===== src/rtl/instr_trace_pkg.sv =====
// Shared constants for the instrumentation trace poller: adapter word map,
// snapshot field layout and FSM state encoding.
package instr_trace_pkg;

  localparam logic [1:0] ADDR_INSTR = 2'd0;
  localparam logic [1:0] ADDR_PC    = 2'd1;
  localparam logic [1:0] ADDR_STATE = 2'd2;

  localparam int unsigned INSTR_W = 16;
  localparam int unsigned PC_W    = 10;
  localparam int unsigned STATE_W = 5;
  localparam int unsigned SNAP_W  = 32;

  localparam int unsigned SNAP_INSTR_LSB = 0;
  localparam int unsigned SNAP_PC_LSB    = SNAP_INSTR_LSB + INSTR_W;
  localparam int unsigned SNAP_STATE_LSB = SNAP_PC_LSB + PC_W;
  localparam int unsigned SNAP_LOST_BIT  = SNAP_STATE_LSB + STATE_W;

  typedef logic [2:0] fsm_state_t;

  localparam fsm_state_t IDLE = 3'd0;
  localparam fsm_state_t A0   = 3'd1;
  localparam fsm_state_t A1   = 3'd2;
  localparam fsm_state_t A2   = 3'd3;
  localparam fsm_state_t CAP  = 3'd4;
  localparam fsm_state_t PUSH = 3'd5;

  function automatic logic [SNAP_W-1:0] pack_snapshot(input logic               lost,
                                                      input logic [STATE_W-1:0] core_state,
                                                      input logic [PC_W-1:0]    pc,
                                                      input logic [INSTR_W-1:0] instr);
    return {lost, core_state, pc, instr};
  endfunction

endpackage


===== src/rtl/trace_fifo.sv =====
// First-word-fall-through snapshot FIFO; pointers carry an extra wrap bit so
// full and empty are distinguishable without a separate count.
module trace_fifo #(
  parameter int unsigned WIDTH = 32,
  parameter int unsigned DEPTH = 8
) (
  input  logic             clk,
  input  logic             reset_n,
  input  logic             push,
  input  logic [WIDTH-1:0] wdata,
  input  logic             pop,
  output logic [WIDTH-1:0] rdata,
  output logic             full,
  output logic             empty
);

  localparam int unsigned AW = $clog2(DEPTH);
  localparam logic [AW:0] PtrOne = 1;

  logic [WIDTH-1:0] mem_q [DEPTH];
  logic [AW:0]      wptr_q, rptr_q;
  logic             do_push, do_pop;

  assign empty = (wptr_q == rptr_q);
  assign full  = (wptr_q[AW] != rptr_q[AW]) && (wptr_q[AW-1:0] == rptr_q[AW-1:0]);

  // A full FIFO still takes a write when the head leaves in the same cycle.
  assign do_pop  = pop && !empty;
  assign do_push = push && (!full || do_pop);

  assign rdata = empty ? '0 : mem_q[rptr_q[AW-1:0]];

  always_ff @(posedge clk or negedge reset_n) begin
    if (!reset_n) begin
      wptr_q <= '0;
      rptr_q <= '0;
    end else begin
      if (do_push) wptr_q <= wptr_q + PtrOne;
      if (do_pop)  rptr_q <= rptr_q + PtrOne;
    end
  end

  always_ff @(posedge clk) begin
    if (do_push) mem_q[wptr_q[AW-1:0]] <= wdata;
  end

endmodule


===== src/rtl/instr_trace_poller.sv =====
// Periodically reads the instr/pc/state words of the instrumentation adapter and
// streams packed 32-bit snapshots to the host debug link through a small FIFO.
module instr_trace_poller
  import instr_trace_pkg::*;
#(
  parameter int unsigned PERIOD_W   = 16,
  parameter int unsigned FIFO_DEPTH = 8,
  parameter int unsigned DROP_W     = 8
) (
  input  logic                clk,
  input  logic                reset_n,
  input  logic                enable,
  input  logic [PERIOD_W-1:0] period,
  input  logic                trigger,
  output logic [1:0]          avm_address,
  output logic                avm_read,
  input  logic [15:0]         avm_readdata,
  output logic                out_valid,
  input  logic                out_ready,
  output logic [SNAP_W-1:0]   out_data,
  output logic                busy,
  output logic [DROP_W-1:0]   drop_count
);

  localparam logic [PERIOD_W-1:0] PeriodOne = 1;
  localparam logic [DROP_W-1:0]   DropOne   = 1;

  fsm_state_t          state_q, state_d;
  logic [PERIOD_W-1:0] timer_q, timer_d;
  logic                timer_run_q, timer_run_d;
  logic                pending_q, pending_d;
  logic                lost_q, lost_d;
  logic [DROP_W-1:0]   drop_q, drop_d;
  logic [INSTR_W-1:0]  instr_q;
  logic [PC_W-1:0]     pc_q;
  logic [STATE_W-1:0]  core_state_q;
  logic                tick, timer_active;
  logic                push, pop, accepted, dropped;
  logic                fifo_full, fifo_empty;

  assign timer_active = enable && (period != '0);

  always_comb begin
    tick        = 1'b0;
    timer_d     = timer_q;
    timer_run_d = timer_run_q;
    if (!timer_active) begin
      timer_d     = '0;
      timer_run_d = 1'b0;
    end else if (!timer_run_q) begin
      timer_d     = period - PeriodOne;
      timer_run_d = 1'b1;
    end else if (timer_q == '0) begin
      tick    = 1'b1;
      timer_d = period - PeriodOne;
    end else begin
      timer_d = timer_q - PeriodOne;
    end
  end

  // Requests arriving while one is already pending collapse into it.
  assign pending_d = (pending_q && (state_q != IDLE)) || tick || trigger;

  always_comb begin
    state_d     = state_q;
    avm_address = ADDR_INSTR;
    avm_read    = 1'b0;
    case (state_q)
      IDLE: if (pending_q) state_d = A0;
      A0: begin
        avm_read = 1'b1;
        state_d  = A1;
      end
      A1: begin
        avm_address = ADDR_PC;
        avm_read    = 1'b1;
        state_d     = A2;
      end
      A2: begin
        avm_address = ADDR_STATE;
        avm_read    = 1'b1;
        state_d     = CAP;
      end
      CAP: begin
        avm_address = ADDR_STATE;
        state_d     = PUSH;
      end
      PUSH:    state_d = IDLE;
      default: state_d = IDLE;
    endcase
  end

  assign busy     = (state_q != IDLE);
  assign push     = (state_q == PUSH);
  assign pop      = out_valid && out_ready;
  assign accepted = push && (!fifo_full || pop);
  assign dropped  = push && fifo_full && !pop;

  always_comb begin
    lost_d = lost_q;
    drop_d = drop_q;
    if (dropped) begin
      lost_d = 1'b1;
      if (drop_q != '1) drop_d = drop_q + DropOne;
    end else if (accepted) begin
      lost_d = 1'b0;
    end
  end

  always_ff @(posedge clk or negedge reset_n) begin
    if (!reset_n) begin
      state_q      <= IDLE;
      timer_q      <= '0;
      timer_run_q  <= 1'b0;
      pending_q    <= 1'b0;
      lost_q       <= 1'b0;
      drop_q       <= '0;
      instr_q      <= '0;
      pc_q         <= '0;
      core_state_q <= '0;
    end else begin
      state_q     <= state_d;
      timer_q     <= timer_d;
      timer_run_q <= timer_run_d;
      pending_q   <= pending_d;
      lost_q      <= lost_d;
      drop_q      <= drop_d;
      // Each word arrives one cycle after its address was driven.
      if (state_q == A1)  instr_q      <= avm_readdata;
      if (state_q == A2)  pc_q         <= avm_readdata[PC_W-1:0];
      if (state_q == CAP) core_state_q <= avm_readdata[STATE_W-1:0];
    end
  end

  assign drop_count = drop_q;
  assign out_valid  = !fifo_empty;

  trace_fifo #(
    .WIDTH (SNAP_W),
    .DEPTH (FIFO_DEPTH)
  ) u_fifo (
    .clk     (clk),
    .reset_n (reset_n),
    .push    (accepted),
    .wdata   (pack_snapshot(lost_q, core_state_q, pc_q, instr_q)),
    .pop     (pop),
    .rdata   (out_data),
    .full    (fifo_full),
    .empty   (fifo_empty)
  );

endmodule


===== config.mk =====
export PLATFORM = ihp-sg13g2
export DESIGN_NAME = instr_trace_poller
export DESIGN_NICKNAME = d
export VERILOG_FILES = /design/src/rtl/instr_trace_pkg.sv /design/src/rtl/trace_fifo.sv /design/src/rtl/instr_trace_poller.sv
export SDC_FILE = /design/constraint.sdc
export NUM_CORES = 1
export LEC_CHECK = 0
export ABC_AREA = 1
export BUFFER_PORTS_ARGS = -buffer_cell sg13g2_buf_2
export CAP_MARGIN = 20
export CORE_UTILIZATION = 40
export CTS_CLUSTER_DIAMETER = 200
export DETAILED_ROUTE_END_ITERATION = 7
export MAX_ROUTING_LAYER = Metal4
export PLACE_DENSITY_LB_ADDON = 0.05
export RECOVER_POWER = 100
export SYNTH_ARGS = -nofsm -noshare
export SYNTH_HDL_FRONTEND = slang
export SYNTH_SLANG_ARGS = --single-unit

===== constraint.sdc =====
create_clock -name clk -period 5 [get_ports clk]
set_clock_uncertainty 0.2 [all_clocks]
set_input_delay 1 -clock clk [delete_from_list [all_inputs] [get_ports clk]]
set_output_delay 1 -clock clk [all_outputs]
set_load 0.05 [all_outputs]

## After elaboration in Yosys (flattened, before gate mapping)

Memory sizes are Yosys's and may differ from the RTL's.
Index checks and enable logic that the tools add are counted.

| cells by class | value |
|---|---|
| add/subtract/negate cells | 5 |
| equal/unequal tests | 10 |
| muxes and demuxes | 16 |
| reductions and logical operators | 24 |

Operator list:

| kind | count |
|---|---|
| $mux W16 | 3 |
| $mux W32 | 1 |
| $sub A16 B1 Y16 const B | 2 |
| $logic_not A16 Y1 | 1 |
| $reduce_bool A16 Y1 | 1 |
| $pmux W3 S5 | 1 |
| $logic_and A1 B1 Y1 | 9 |
| $mux W1 | 9 |
| $add A4 B1 Y4 const B | 2 |
| $add A8 B1 Y8 const B | 1 |
| $ne A8 B8 Y1 const B | 1 |
| $eq A3 B2 Y1 const B | 2 |
| $eq A3 B3 Y1 const B | 2 |
| $eq A4 B4 Y1 | 1 |
| $logic_or A1 B1 Y1 | 4 |
| $pmux W2 S2 | 1 |
| $eq A3 B1 Y1 const B | 1 |
| $eq A3 B3 Y1 | 1 |
| $logic_not A1 Y1 | 3 |
| $logic_not A3 Y1 | 1 |
| $mux W3 | 1 |
| $reduce_bool A3 Y1 | 1 |
| $reduce_or A3 Y1 | 1 |
| $ne A2 B2 Y1 const B | 1 |
| 4 further kinds | 4 |

| word-level totals | value |
|---|---|
| register bits | 69 |
| bits in writable memories | 256 |
| input bits | 37 |
| output and inout port bits | 45 |
| word-level logic and storage cells | 67 |
| memories | 1 |

Memory list:

| memory | words | width | read ports | clocked after Yosys merged registers in | wr ports | RTL line | source |
|---|---|---|---|---|---|---|---|
| u_fifo.mem_q | 8 | 32 | 1 | 0 | 1 | trace_fifo.sv:20 | `logic [WIDTH-1:0] mem_q [DEPTH];` |

## Logic depth before layout (Yosys ltp)

Gate-level depths: netlist (run 1).

| logic depth | value |
|---|---|
| depth in word-level cells | 8 |
| gate-level depth with buffers | 14 |
| mapped depth without buffers | 12 |

## Hierarchy

A second synthesis (run 1) with hierarchy kept.

| unflattened totals | value |
|---|---|
| cells, all modules | 1655 |
| area total of the unflattened synthesis | 28535.0 µm² |

By module, submodules not included:

| module | times used | cells an instance | area each (µm²) | seq. area each (µm²) |
|---|---|---|---|---|
| trace_fifo | 1 | 1315 | 23082.8 | 12933.0 |
| instr_trace_poller | 1 | 340 | 5452.2 | 2988.3 |

## Worst setup path after synthesis (run 1)

Ideal clock, no wire load.

| path | value |
|---|---|
| path kind | input to register |
| start point | input period[1] |
| end point | register timer_q[9] |
| library setup time | 122 ps |
| arrival | 2366 ps |
| required time | 4678 ps |
| slack | 2313 ps |
| stages on the path | 14 |
| buffers on the path | 2 |
| cells stage by stage | nor2_1 -> nand4_1 -> nor3_2 -> nand4_1 -> buf_2 -> nor3_2 -> nand3_1 -> nor2_1 -> nand2_1 -> nand2_1 -> inv_2 -> buf_4 -> nand2_1 -> nor2_2 |

| between the ends | value |
|---|---|
| elaborated cells between the ends (all ways) | 6 |
| those cells by class | 1 x add/sub; 3 x mux; 2 x reduce/logical |

RTL lines:

| element | RTL line | source |
|---|---|---|
| from (decl) | instr_trace_poller.sv:13 | `input logic [PERIOD_W-1:0] period,` |
| $reduce_bool A16 Y1 | instr_trace_poller.sv:41 | `assign timer_active = enable && (period != '0);` |
| $logic_and A1 B1 Y1 | instr_trace_poller.sv:41 |  |
| named net timer_active | instr_trace_poller.sv:37 | `logic tick, timer_active;` |
| $mux W16 | instr_trace_poller.sv:47 | `if (!timer_active) begin` |
| named net timer_d[9] | instr_trace_poller.sv:29 | `logic [PERIOD_W-1:0] timer_q, timer_d;` |
| to (signal assigned) | instr_trace_poller.sv:123 | `timer_q <= timer_d;` |
| to (decl) | instr_trace_poller.sv:29 |  |

The timed path passes the listed nets, and every way through them passes these cells.
A chain may end at the register's enable or synchronous reset.

## Worst setup path after layout (run 1)

| path | value |
|---|---|
| start point | register u_fifo.rptr_q[1] |
| end point | output out_data[2] |

| between the ends | value |
|---|---|
| longest elaborated chain between the ends | 2 |
| elaborated cells between the ends (all ways) | 3 |
| those cells by class | 1 x eq/ne; 1 x mux; 1 x memory |

Ends and longest elaborated chain:

| element | RTL line | source |
|---|---|---|
| from (decl) | trace_fifo.sv:21 | `logic [AW:0] wptr_q, rptr_q;` |
| from (signal assigned) | trace_fifo.sv:39 | `if (do_pop) rptr_q <= rptr_q + PtrOne;` |
| $mem_v2 Z8 W32 or $eq A4 B4 Y1 (tied branches) | - |  |
| $mux W32 * | trace_fifo.sv:31 | `assign rdata = empty ? '0 : mem_q[rptr_q[AW-1:0]];` |
| to (decl) | instr_trace_poller.sv:20 | `output logic [SNAP_W-1:0] out_data,` |

Mark *: on every way between the ends. The rest lies on a longest branch, timed or not.

==> impl_metrics.py, run 1 <==
metrics = {
    "critical_path": {
        "worstSetupPathType": "register to output pin",
        "cp_max_fo": 8,
        "cp.arrival_ns": 2.45,
        "cp-end-kind": "output pin",
        "crit_required_ns": 3.80,
        "worst_setup_path_start_kind": "register",
    },
    "sta": {
        "rsz0062_at_grt": "no",
        "layout_setup_ws_ns": 1.35,
        "slew_violations": 0,
        "drv_fanout": 0,
        "setup-violations-final": 0,
        "fmax_mhz": 274,
        "hold_viol_final": 0,
        "setup-tns-final_ns": 0,
        "relSlewSlack_pct": 79.9,
        "tightestPinTransition_ns": 0.504,
        "min_period_ns": 3.65,
        "finalCritPeriodShare_pct": 73.1,
    },
    "cts": {
        "clock_sinks": 325,
        "cts_root_buf": "buf_8",
        "cts_tree": "built",
        "cts_setup_buffers": 0,
        "clk_pin_slew_worst_paths_ns": 0.03,
        "htreeDepth": 3,
        "cts_hold_buf": 0,
        "cts_resized": 0,
        "cts_max_path_buffers": 3,
        "numCtsBuffers": 50,
        "clock_latency_ns": 0.32,
    },
    "placement": {
        "pre_cts_ws_ns": 1.65,
        "place.gp.congestion": 0.603,
        "hpwlAfterDp_um": 41200,
        "port_buffers": 81,
        "dp.cells": 2009,
    },
    "detailed_routing": {
        "routedWlPerCell_um": 26.5,
        "wl_metal3_um": 26200,
        "drt-initial-drc-count": 447,
        "dr_total_vias": 11600,
        "vias_per_cell": 5.62,
        "wl_metal2_um": 28200,
        "dr.max_layer_used": "Metal4",
        "totalWireLength_um": 54700,
        "firstDrtPassIters": 6,
        "ant_nets": 0,
        "metal4_wirelength_um": 280,
        "drc": 0,
    },
    "die": {
        "core-area_um2": 66900,
        "rows": 68,
        "fp.dieH_um": 296,
        "die_w_um": 296,
        "initial_utilization_pct": 40.7,
        "ios": 82,
        "tap_cells": 0,
        "dieArea_um2": 87500,
    },
    "flow_run": {
        "maxCapViolCount": 0,
    },
    "layout": {
        "postLayoutCoreUtil_pct": 48.6,
        "nets": 2098,
        "fillers": 3965,
        "area_growth_syn_to_layout_pct": 19.4,
        "drive_above_1_share_pct": 4.93,
        "layoutNonFillerInstCount": 2067,
        "n_antenna_cell": 0,
    },
    "synth": {
        "synth.area.top_cells": "dfrbpq_1, o21ai_1, nand2_1",
        "ys_seq_elements": 325,
        "synth_cell_types": 31,
        "synth_seq_area_share_pct": 58.5,
        "synthTopCellsByCount": "nand2_1, dfrbpq_1, o21ai_1, inv_1, buf_1",
        "synth_ff_type": "dfrbpq_1",
        "synth_area_um2": 27200,
        "syn_avg_cell_area_um2": 16.9,
        "yosys.area.top_type_share_pct": 58.5,
        "syn_inst": 1607,
        "synth_most_common_cell": "nand2_1",
        "synth_warnings": 1,
        "synth_top_cell_by_area": "dfrbpq_1",
    },
    "min_path": {
        "hp-class": "register to register",
    },
    "pwr": {
        "power.leakage_nw": 2300,
        "finalPower_mw": 10.3,
        "p_sw_share_pct": 28.9,
        "combPwrFrac_pct": 26.6,
        "ir_drop_v": 0.00458,
        "clockPowerShare_pct": 22.6,
        "intPower_mw": 7.31,
        "power_frac_seq_pct": 50.8,
        "switching_power_mw": 2.97,
        "power_density_nw_per_um2": 316,
    },
    "run_status": {
        "status": "finished, final reports clean",
    },
    "global_routing": {
        "overflow": 0,
        "grt_max_degree": 9,
        "antenna_found_initial": 0,
        "grt_usage_pct": 11.2,
        "grt_pass1_vias": 12100,
        "grt_pass1_wl_um": 83600,
    },
}
## critical path, cell delays in order (launching register included)
cell and delay [ns]:
dfrbpq_1 0.21, inv_1 0.08, nor2_1 0.40, buf_1 0.27, inv_1 0.10, buf_1 0.20
buf_1 0.22, nor2b_1 0.09, nor3_1 0.06, a221oi_1 0.23, buf_1 0.26
## through the flow
stage          cell area, um2  hold slack (ns)
3_5_place_dp            30200           0.0787
4_1_cts                 32600           0.0873
3_3_place_gp            30200           0.0749
2_1_floorplan           29100           0.0658
5_1_grt                 32500           0.0978
6_report                32500           0.0842
## state kept, by name, summed over array words and instances, names as in the netlist
| signal | count |
|---|---|
| timer_run_q | 1 |
| timer_q | 16 |
| pc_q | 10 |
| lost_q | 1 |
| core_state_q | 5 |
| u_fifo.wptr_q | 4 |
| instr_q | 16 |
| u_fifo.rptr_q | 4 |
| u_fifo.mem_q | 256 |
| state_q | 3 |
| drop_count | 8 |
| pending_q | 1 |
## cells in the final DEF (no fill, tap or decap)
| cell | instances |
|---|---|
| xnor2_1 | 21 |
| nor3_2 | 3 |
| nor2_2 | 10 |
| inv_1 | 112 |
| buf_1 | 232 |
| and2_1 | 5 |
| a22oi_1 | 4 |
| o21ai_1 | 320 |
| dfrbpq_1 | 325 |
| nand2_1 | 345 |
| buf_2 | 30 |
| xor2_1 | 5 |
| buf_16 | 48 |
| buf_8 | 10 |
| nor2_1 | 34 |
| nor2b_1 | 73 |
| and3_1 | 1 |
| a21o_1 | 24 |
| nand4_1 | 3 |
| a221oi_1 | 41 |
| nand3b_1 | 1 |
| tiehi | 256 |
| nor3_1 | 41 |
| nand2b_1 | 3 |
| nand3_1 | 11 |
| nor4_1 | 24 |
| nand2_2 | 1 |
| a21oi_1 | 49 |
| mux2_1 | 35 |
## cells by family (layout without fill, tap and decap cells)
kind of cell | count (synthesis) | count (layout) | synth area share [%]
buffers and inverters | 227 | 432 | 5.61
AOI/OAI and AO/OA | 438 | 438 | 15.8
other | 1 | 256 | 0.0267
muxes | 35 | 35 | 2.33
DFF | 325 | 325 | 58.5
and+or+nand+nor | 555 | 555 | 16.4
xor gates and xnor gates | 26 | 26 | 1.39
## area by class of cell
type	count	area [um2]	share of cell area (%)
clock buffers	58	2410	7.42
tie cells	256	1860	5.72
inverters	112	610	1.88
repair buffers	262	1960	6.02
flip-flops and latches	325	15900	49.0
multi-input cells	1054	9750	30.0
## power by group through the flow
stage | clock network, mW | registers (mW) | logic, mW
global route | 2.45 | 5.30 | 3.07
CTS | 2.35 | 5.23 | 2.85
global placement | 0 | 5.24 | 2.81
detailed placement | 0 | 5.25 | 2.84
floorplan | 0 | 5.14 | 1.94
finish | 2.33 | 5.22 | 2.73
## layer usage
metal   GRT usage, %  vias up
Metal1             -     6310
Metal2          18.5     5233
Metal3          14.1       83
Metal4             0        0
Metal5             -        -
## path summary, 6_finish.rpt
path                       slack (ns)  cells past startpoint                      endpoint                         start
max                              1.35                     10                   out_data[2]  u_fifo.rptr_q[1]$_DFFE_PN0P_
min                              0.08                      2  u_fifo.mem_q[6][4]$_DFFE_PP_  u_fifo.mem_q[6][4]$_DFFE_PP_
max reg2reg                      2.60                     14          timer_q[2]$_DFF_PN0_          timer_q[0]$_DFF_PN0_
min reg2reg                      0.08                      2  u_fifo.mem_q[6][4]$_DFFE_PP_  u_fifo.mem_q[6][4]$_DFFE_PP_
max in group asynchronous        2.90                      4       instr_q[12]$_DFFE_PN0P_                       reset_n
min in group asynchronous        0.80                      1     drop_count[1]$_DFFE_PN0P_                       reset_n
(Power assumes the default switching activity.)
==> run 2, diff against run 1 <==
- ABC_AREA: 1 -> 0
- clock period: 5 -> 3 ns (I/O delays scaled with it)
==> impl_metrics.py, run 2 <==
metrics = {
    "placement": {
        "place.gp.congestion": 0.618,
        "hpwlAfterDp_um": 37400,
        "port_buffers": 81,
    },
    "critical_path": {
        "cpMostUsedCell": "buf_1",
        "worst_setup_path_start_kind": "register",
        "critPathMaxStageDelay_ns": 0.32,
        "cp_cell_sequence": "buf_1 -> buf_1 -> buf_1 -> mux4_1 -> nand2b_1 -> a21oi_1 -> buf_1",
        "crit_slowest_cell": "buf_1",
        "cp_num_cells": 7,
        "cp-end-kind": "output pin",
        "cp_max_fo": 8,
        "reg2regPathDepth": 8,
        "crit_required_ns": 2.20,
        "crit_buf_inv": 4,
        "regToRegSetupSlack_ns": 0.44,
        "worstSetupPathType": "register to output pin",
        "cp.arrival_ns": 1.91,
        "crit_family": "buffers and inverters",
    },
    "layout": {
        "fillers": 3823,
        "nets": 1547,
        "drive_above_1_share_pct": 6.66,
        "largest_reg_flops": 256,
        "layout_common_cells": "dfrbpq_1, mux2_1, tiehi, buf_1, mux4_1",
        "layout_commonest_cell": "dfrbpq_1",
        "n_antenna_cell": 0,
        "area_growth_syn_to_layout_pct": 16.0,
    },
    "min_path": {
        "hp-class": "register to register",
        "hold-path-cell-count": 2,
    },
    "pwr": {
        "power_density_nw_per_um2": 505,
        "intPower_mw": 12.5,
        "clockPowerShare_pct": 23.6,
        "p_sw_share_pct": 23.8,
        "ir_drop_v": 0.00521,
        "switching_power_mw": 3.91,
        "combPwrFrac_pct": 25.9,
        "power_frac_seq_pct": 50.5,
        "power.leakage_nw": 2480,
        "finalPower_mw": 16.4,
    },
    "cts": {
        "cts_hold_buf": 0,
        "clock_latency_ns": 0.33,
        "clock_sinks": 325,
        "numCtsBuffers": 50,
        "cts_tree": "built",
        "cts_max_path_buffers": 3,
        "cts_setup_buffers": 0,
        "clk_pin_slew_worst_paths_ns": 0.03,
        "cts_resized": 0,
        "cts_root_buf": "buf_8",
        "htreeDepth": 3,
    },
    "sta": {
        "rsz0062_at_grt": "no",
        "drv_fanout": 0,
        "setup-tns-final_ns": 0,
        "relSlewSlack_pct": 67.0,
        "tightestPinTransition_ns": 0.827,
        "setup-violations-final": 0,
        "min_period_ns": 2.71,
        "hold_viol_final": 0,
        "finalCritPeriodShare_pct": 90.4,
        "slew_violations": 0,
        "fmax_mhz": 369,
    },
    "die": {
        "rows": 69,
        "tap_cells": 0,
        "initial_utilization_pct": 40.7,
        "die_w_um": 300,
        "fp.dieH_um": 300,
        "dieArea_um2": 89900,
        "ios": 82,
        "core-area_um2": 69000,
    },
    "synth": {
        "synth_seq_area_share_pct": 56.8,
        "synth_warnings": 1,
        "syn_avg_cell_area_um2": 25.5,
        "ys_seq_elements": 325,
        "yosys.area.top_type_share_pct": 56.8,
        "synth_area_um2": 28100,
        "synth_cell_types": 33,
        "synth_most_common_cell": "dfrbpq_1",
        "synthTopCellsByCount": "dfrbpq_1, mux2_1, mux4_1, buf_1, a21oi_1",
        "syn_inst": 1102,
        "synth_top_cell_by_area": "dfrbpq_1",
        "synth.area.top_cells": "dfrbpq_1, mux2_1, mux4_1",
        "synth_ff_type": "dfrbpq_1",
    },
    "detailed_routing": {
        "wl_metal2_um": 26900,
        "wl_metal3_um": 23600,
        "ant_nets": 0,
        "drt-initial-drc-count": 297,
        "dr_total_vias": 9044,
        "vias_per_cell": 5.97,
        "firstDrtPassIters": 4,
        "routedWlPerCell_um": 33.4,
        "drc": 0,
        "totalWireLength_um": 50700,
        "metal4_wirelength_um": 108,
    },
    "global_routing": {
        "grt_pass1_vias": 10200,
        "antenna_found_initial": 0,
        "grt_max_degree": 9,
        "overflow": 0,
        "grt_pass1_wl_um": 76100,
        "grt_usage_pct": 10.2,
    },
    "run_status": {
        "status": "finished, final reports clean",
    },
    "flow_run": {
        "maxCapViolCount": 0,
    },
}
-- run 2: changes by cell type after synthesis, sizes merged, moves of 13 or more --
cell | before | now
nor2b | 73 | 2
nand2b | 3 | 39
nor4 | 24 | 11
inv | 112 | 13
nor3 | 44 | 30
nand2 | 346 | 48
o21ai | 320 | 14
mux4 | 0 | 64
a221oi | 41 | 2
mux2 | 35 | 288
a21o | 24 | 3
nor2 | 44 | 12
-- run 2: area by class of cell --
class,count,area [um2],share of cell area [%]
Sequential cell,325,15900,48.9
Inverter,13,70.8,0.217
Multi-Input combinational cell,643,10600,32.5
Clock buffer,58,2410,7.42
Tie cell,256,1860,5.71
Timing Repair Buffer,221,1690,5.19
-- run 2: logic make-up (layout without fill, tap and decap cells) --
| kind of cell | count (synthesis) | count (layout) | synth area share (%) |
|---|---|---|---|
| mux | 352 | 352 | 27.3 |
| flops | 325 | 325 | 56.8 |
| simple gates | 186 | 186 | 6.31 |
| buf+inv | 133 | 292 | 5.42 |
| compound gates | 70 | 70 | 2.36 |
| xor+xnor | 35 | 35 | 1.81 |
| other cells | 1 | 256 | 0.0259 |
-- run 2: power by group through the flow --
stage,registers [mW],clock network (mW),logic (mW)
after global placement,8.37,0,4.40
after global routing,8.42,4.10,4.63
final,8.30,3.88,4.26
after floorplan,8.13,0,3.53
after detailed placement,8.37,0,4.40
after CTS,8.32,3.93,4.42
-- run 2: through the flow --
stage	setup WS (ns)	hold WS [ns]	instance area, um2	cells	util [%]
2_1_floorplan	0.939	0.0656	29900	1357	-
3_3_place_gp	0.503	0.0791	30300	1458	43.9
3_5_place_dp	0.477	0.0799	30300	1458	43.9
4_1_cts	0.281	0.0888	32700	1516	47.4
5_1_grt	0.0933	0.108	32500	1516	47.2
6_report	0.289	0.0855	32500	1516	47.2
-- run 2: path summary, 6_finish.rpt --
path / from / end
worst max-delay path: u_fifo.rptr_q[1]$_DFFE_PN0P_ / out_data[4]
worst min-delay path: lost_q$_DFFE_PN0P_ / lost_q$_DFFE_PN0P_
worst max register to register: u_fifo.rptr_q[1]$_DFFE_PN0P_ / u_fifo.mem_q[5][4]$_DFFE_PP_
worst min register to register: lost_q$_DFFE_PN0P_ / lost_q$_DFFE_PN0P_
max in group asynchronous: reset_n / instr_q[15]$_DFFE_PN0P_
min in group asynchronous: reset_n / u_fifo.rptr_q[2]$_DFFE_PN0P_
-- run 2: layer usage --
metal   track usage, %  share of wire [%]  vias to the layer above
Metal3            12.6                 47                       29
Metal5               -                  0                        -
Metal2            17.5                 53                     4178
Metal4               0               0.21                        0
Metal1               -                  -                     4837
-- run 2: tightest hold or removal path, cell delays in order, from the launching register on --
cell and delay (ns):
dfrbpq_1 0.18, nand2_1 0.04, o21ai_1 0.04
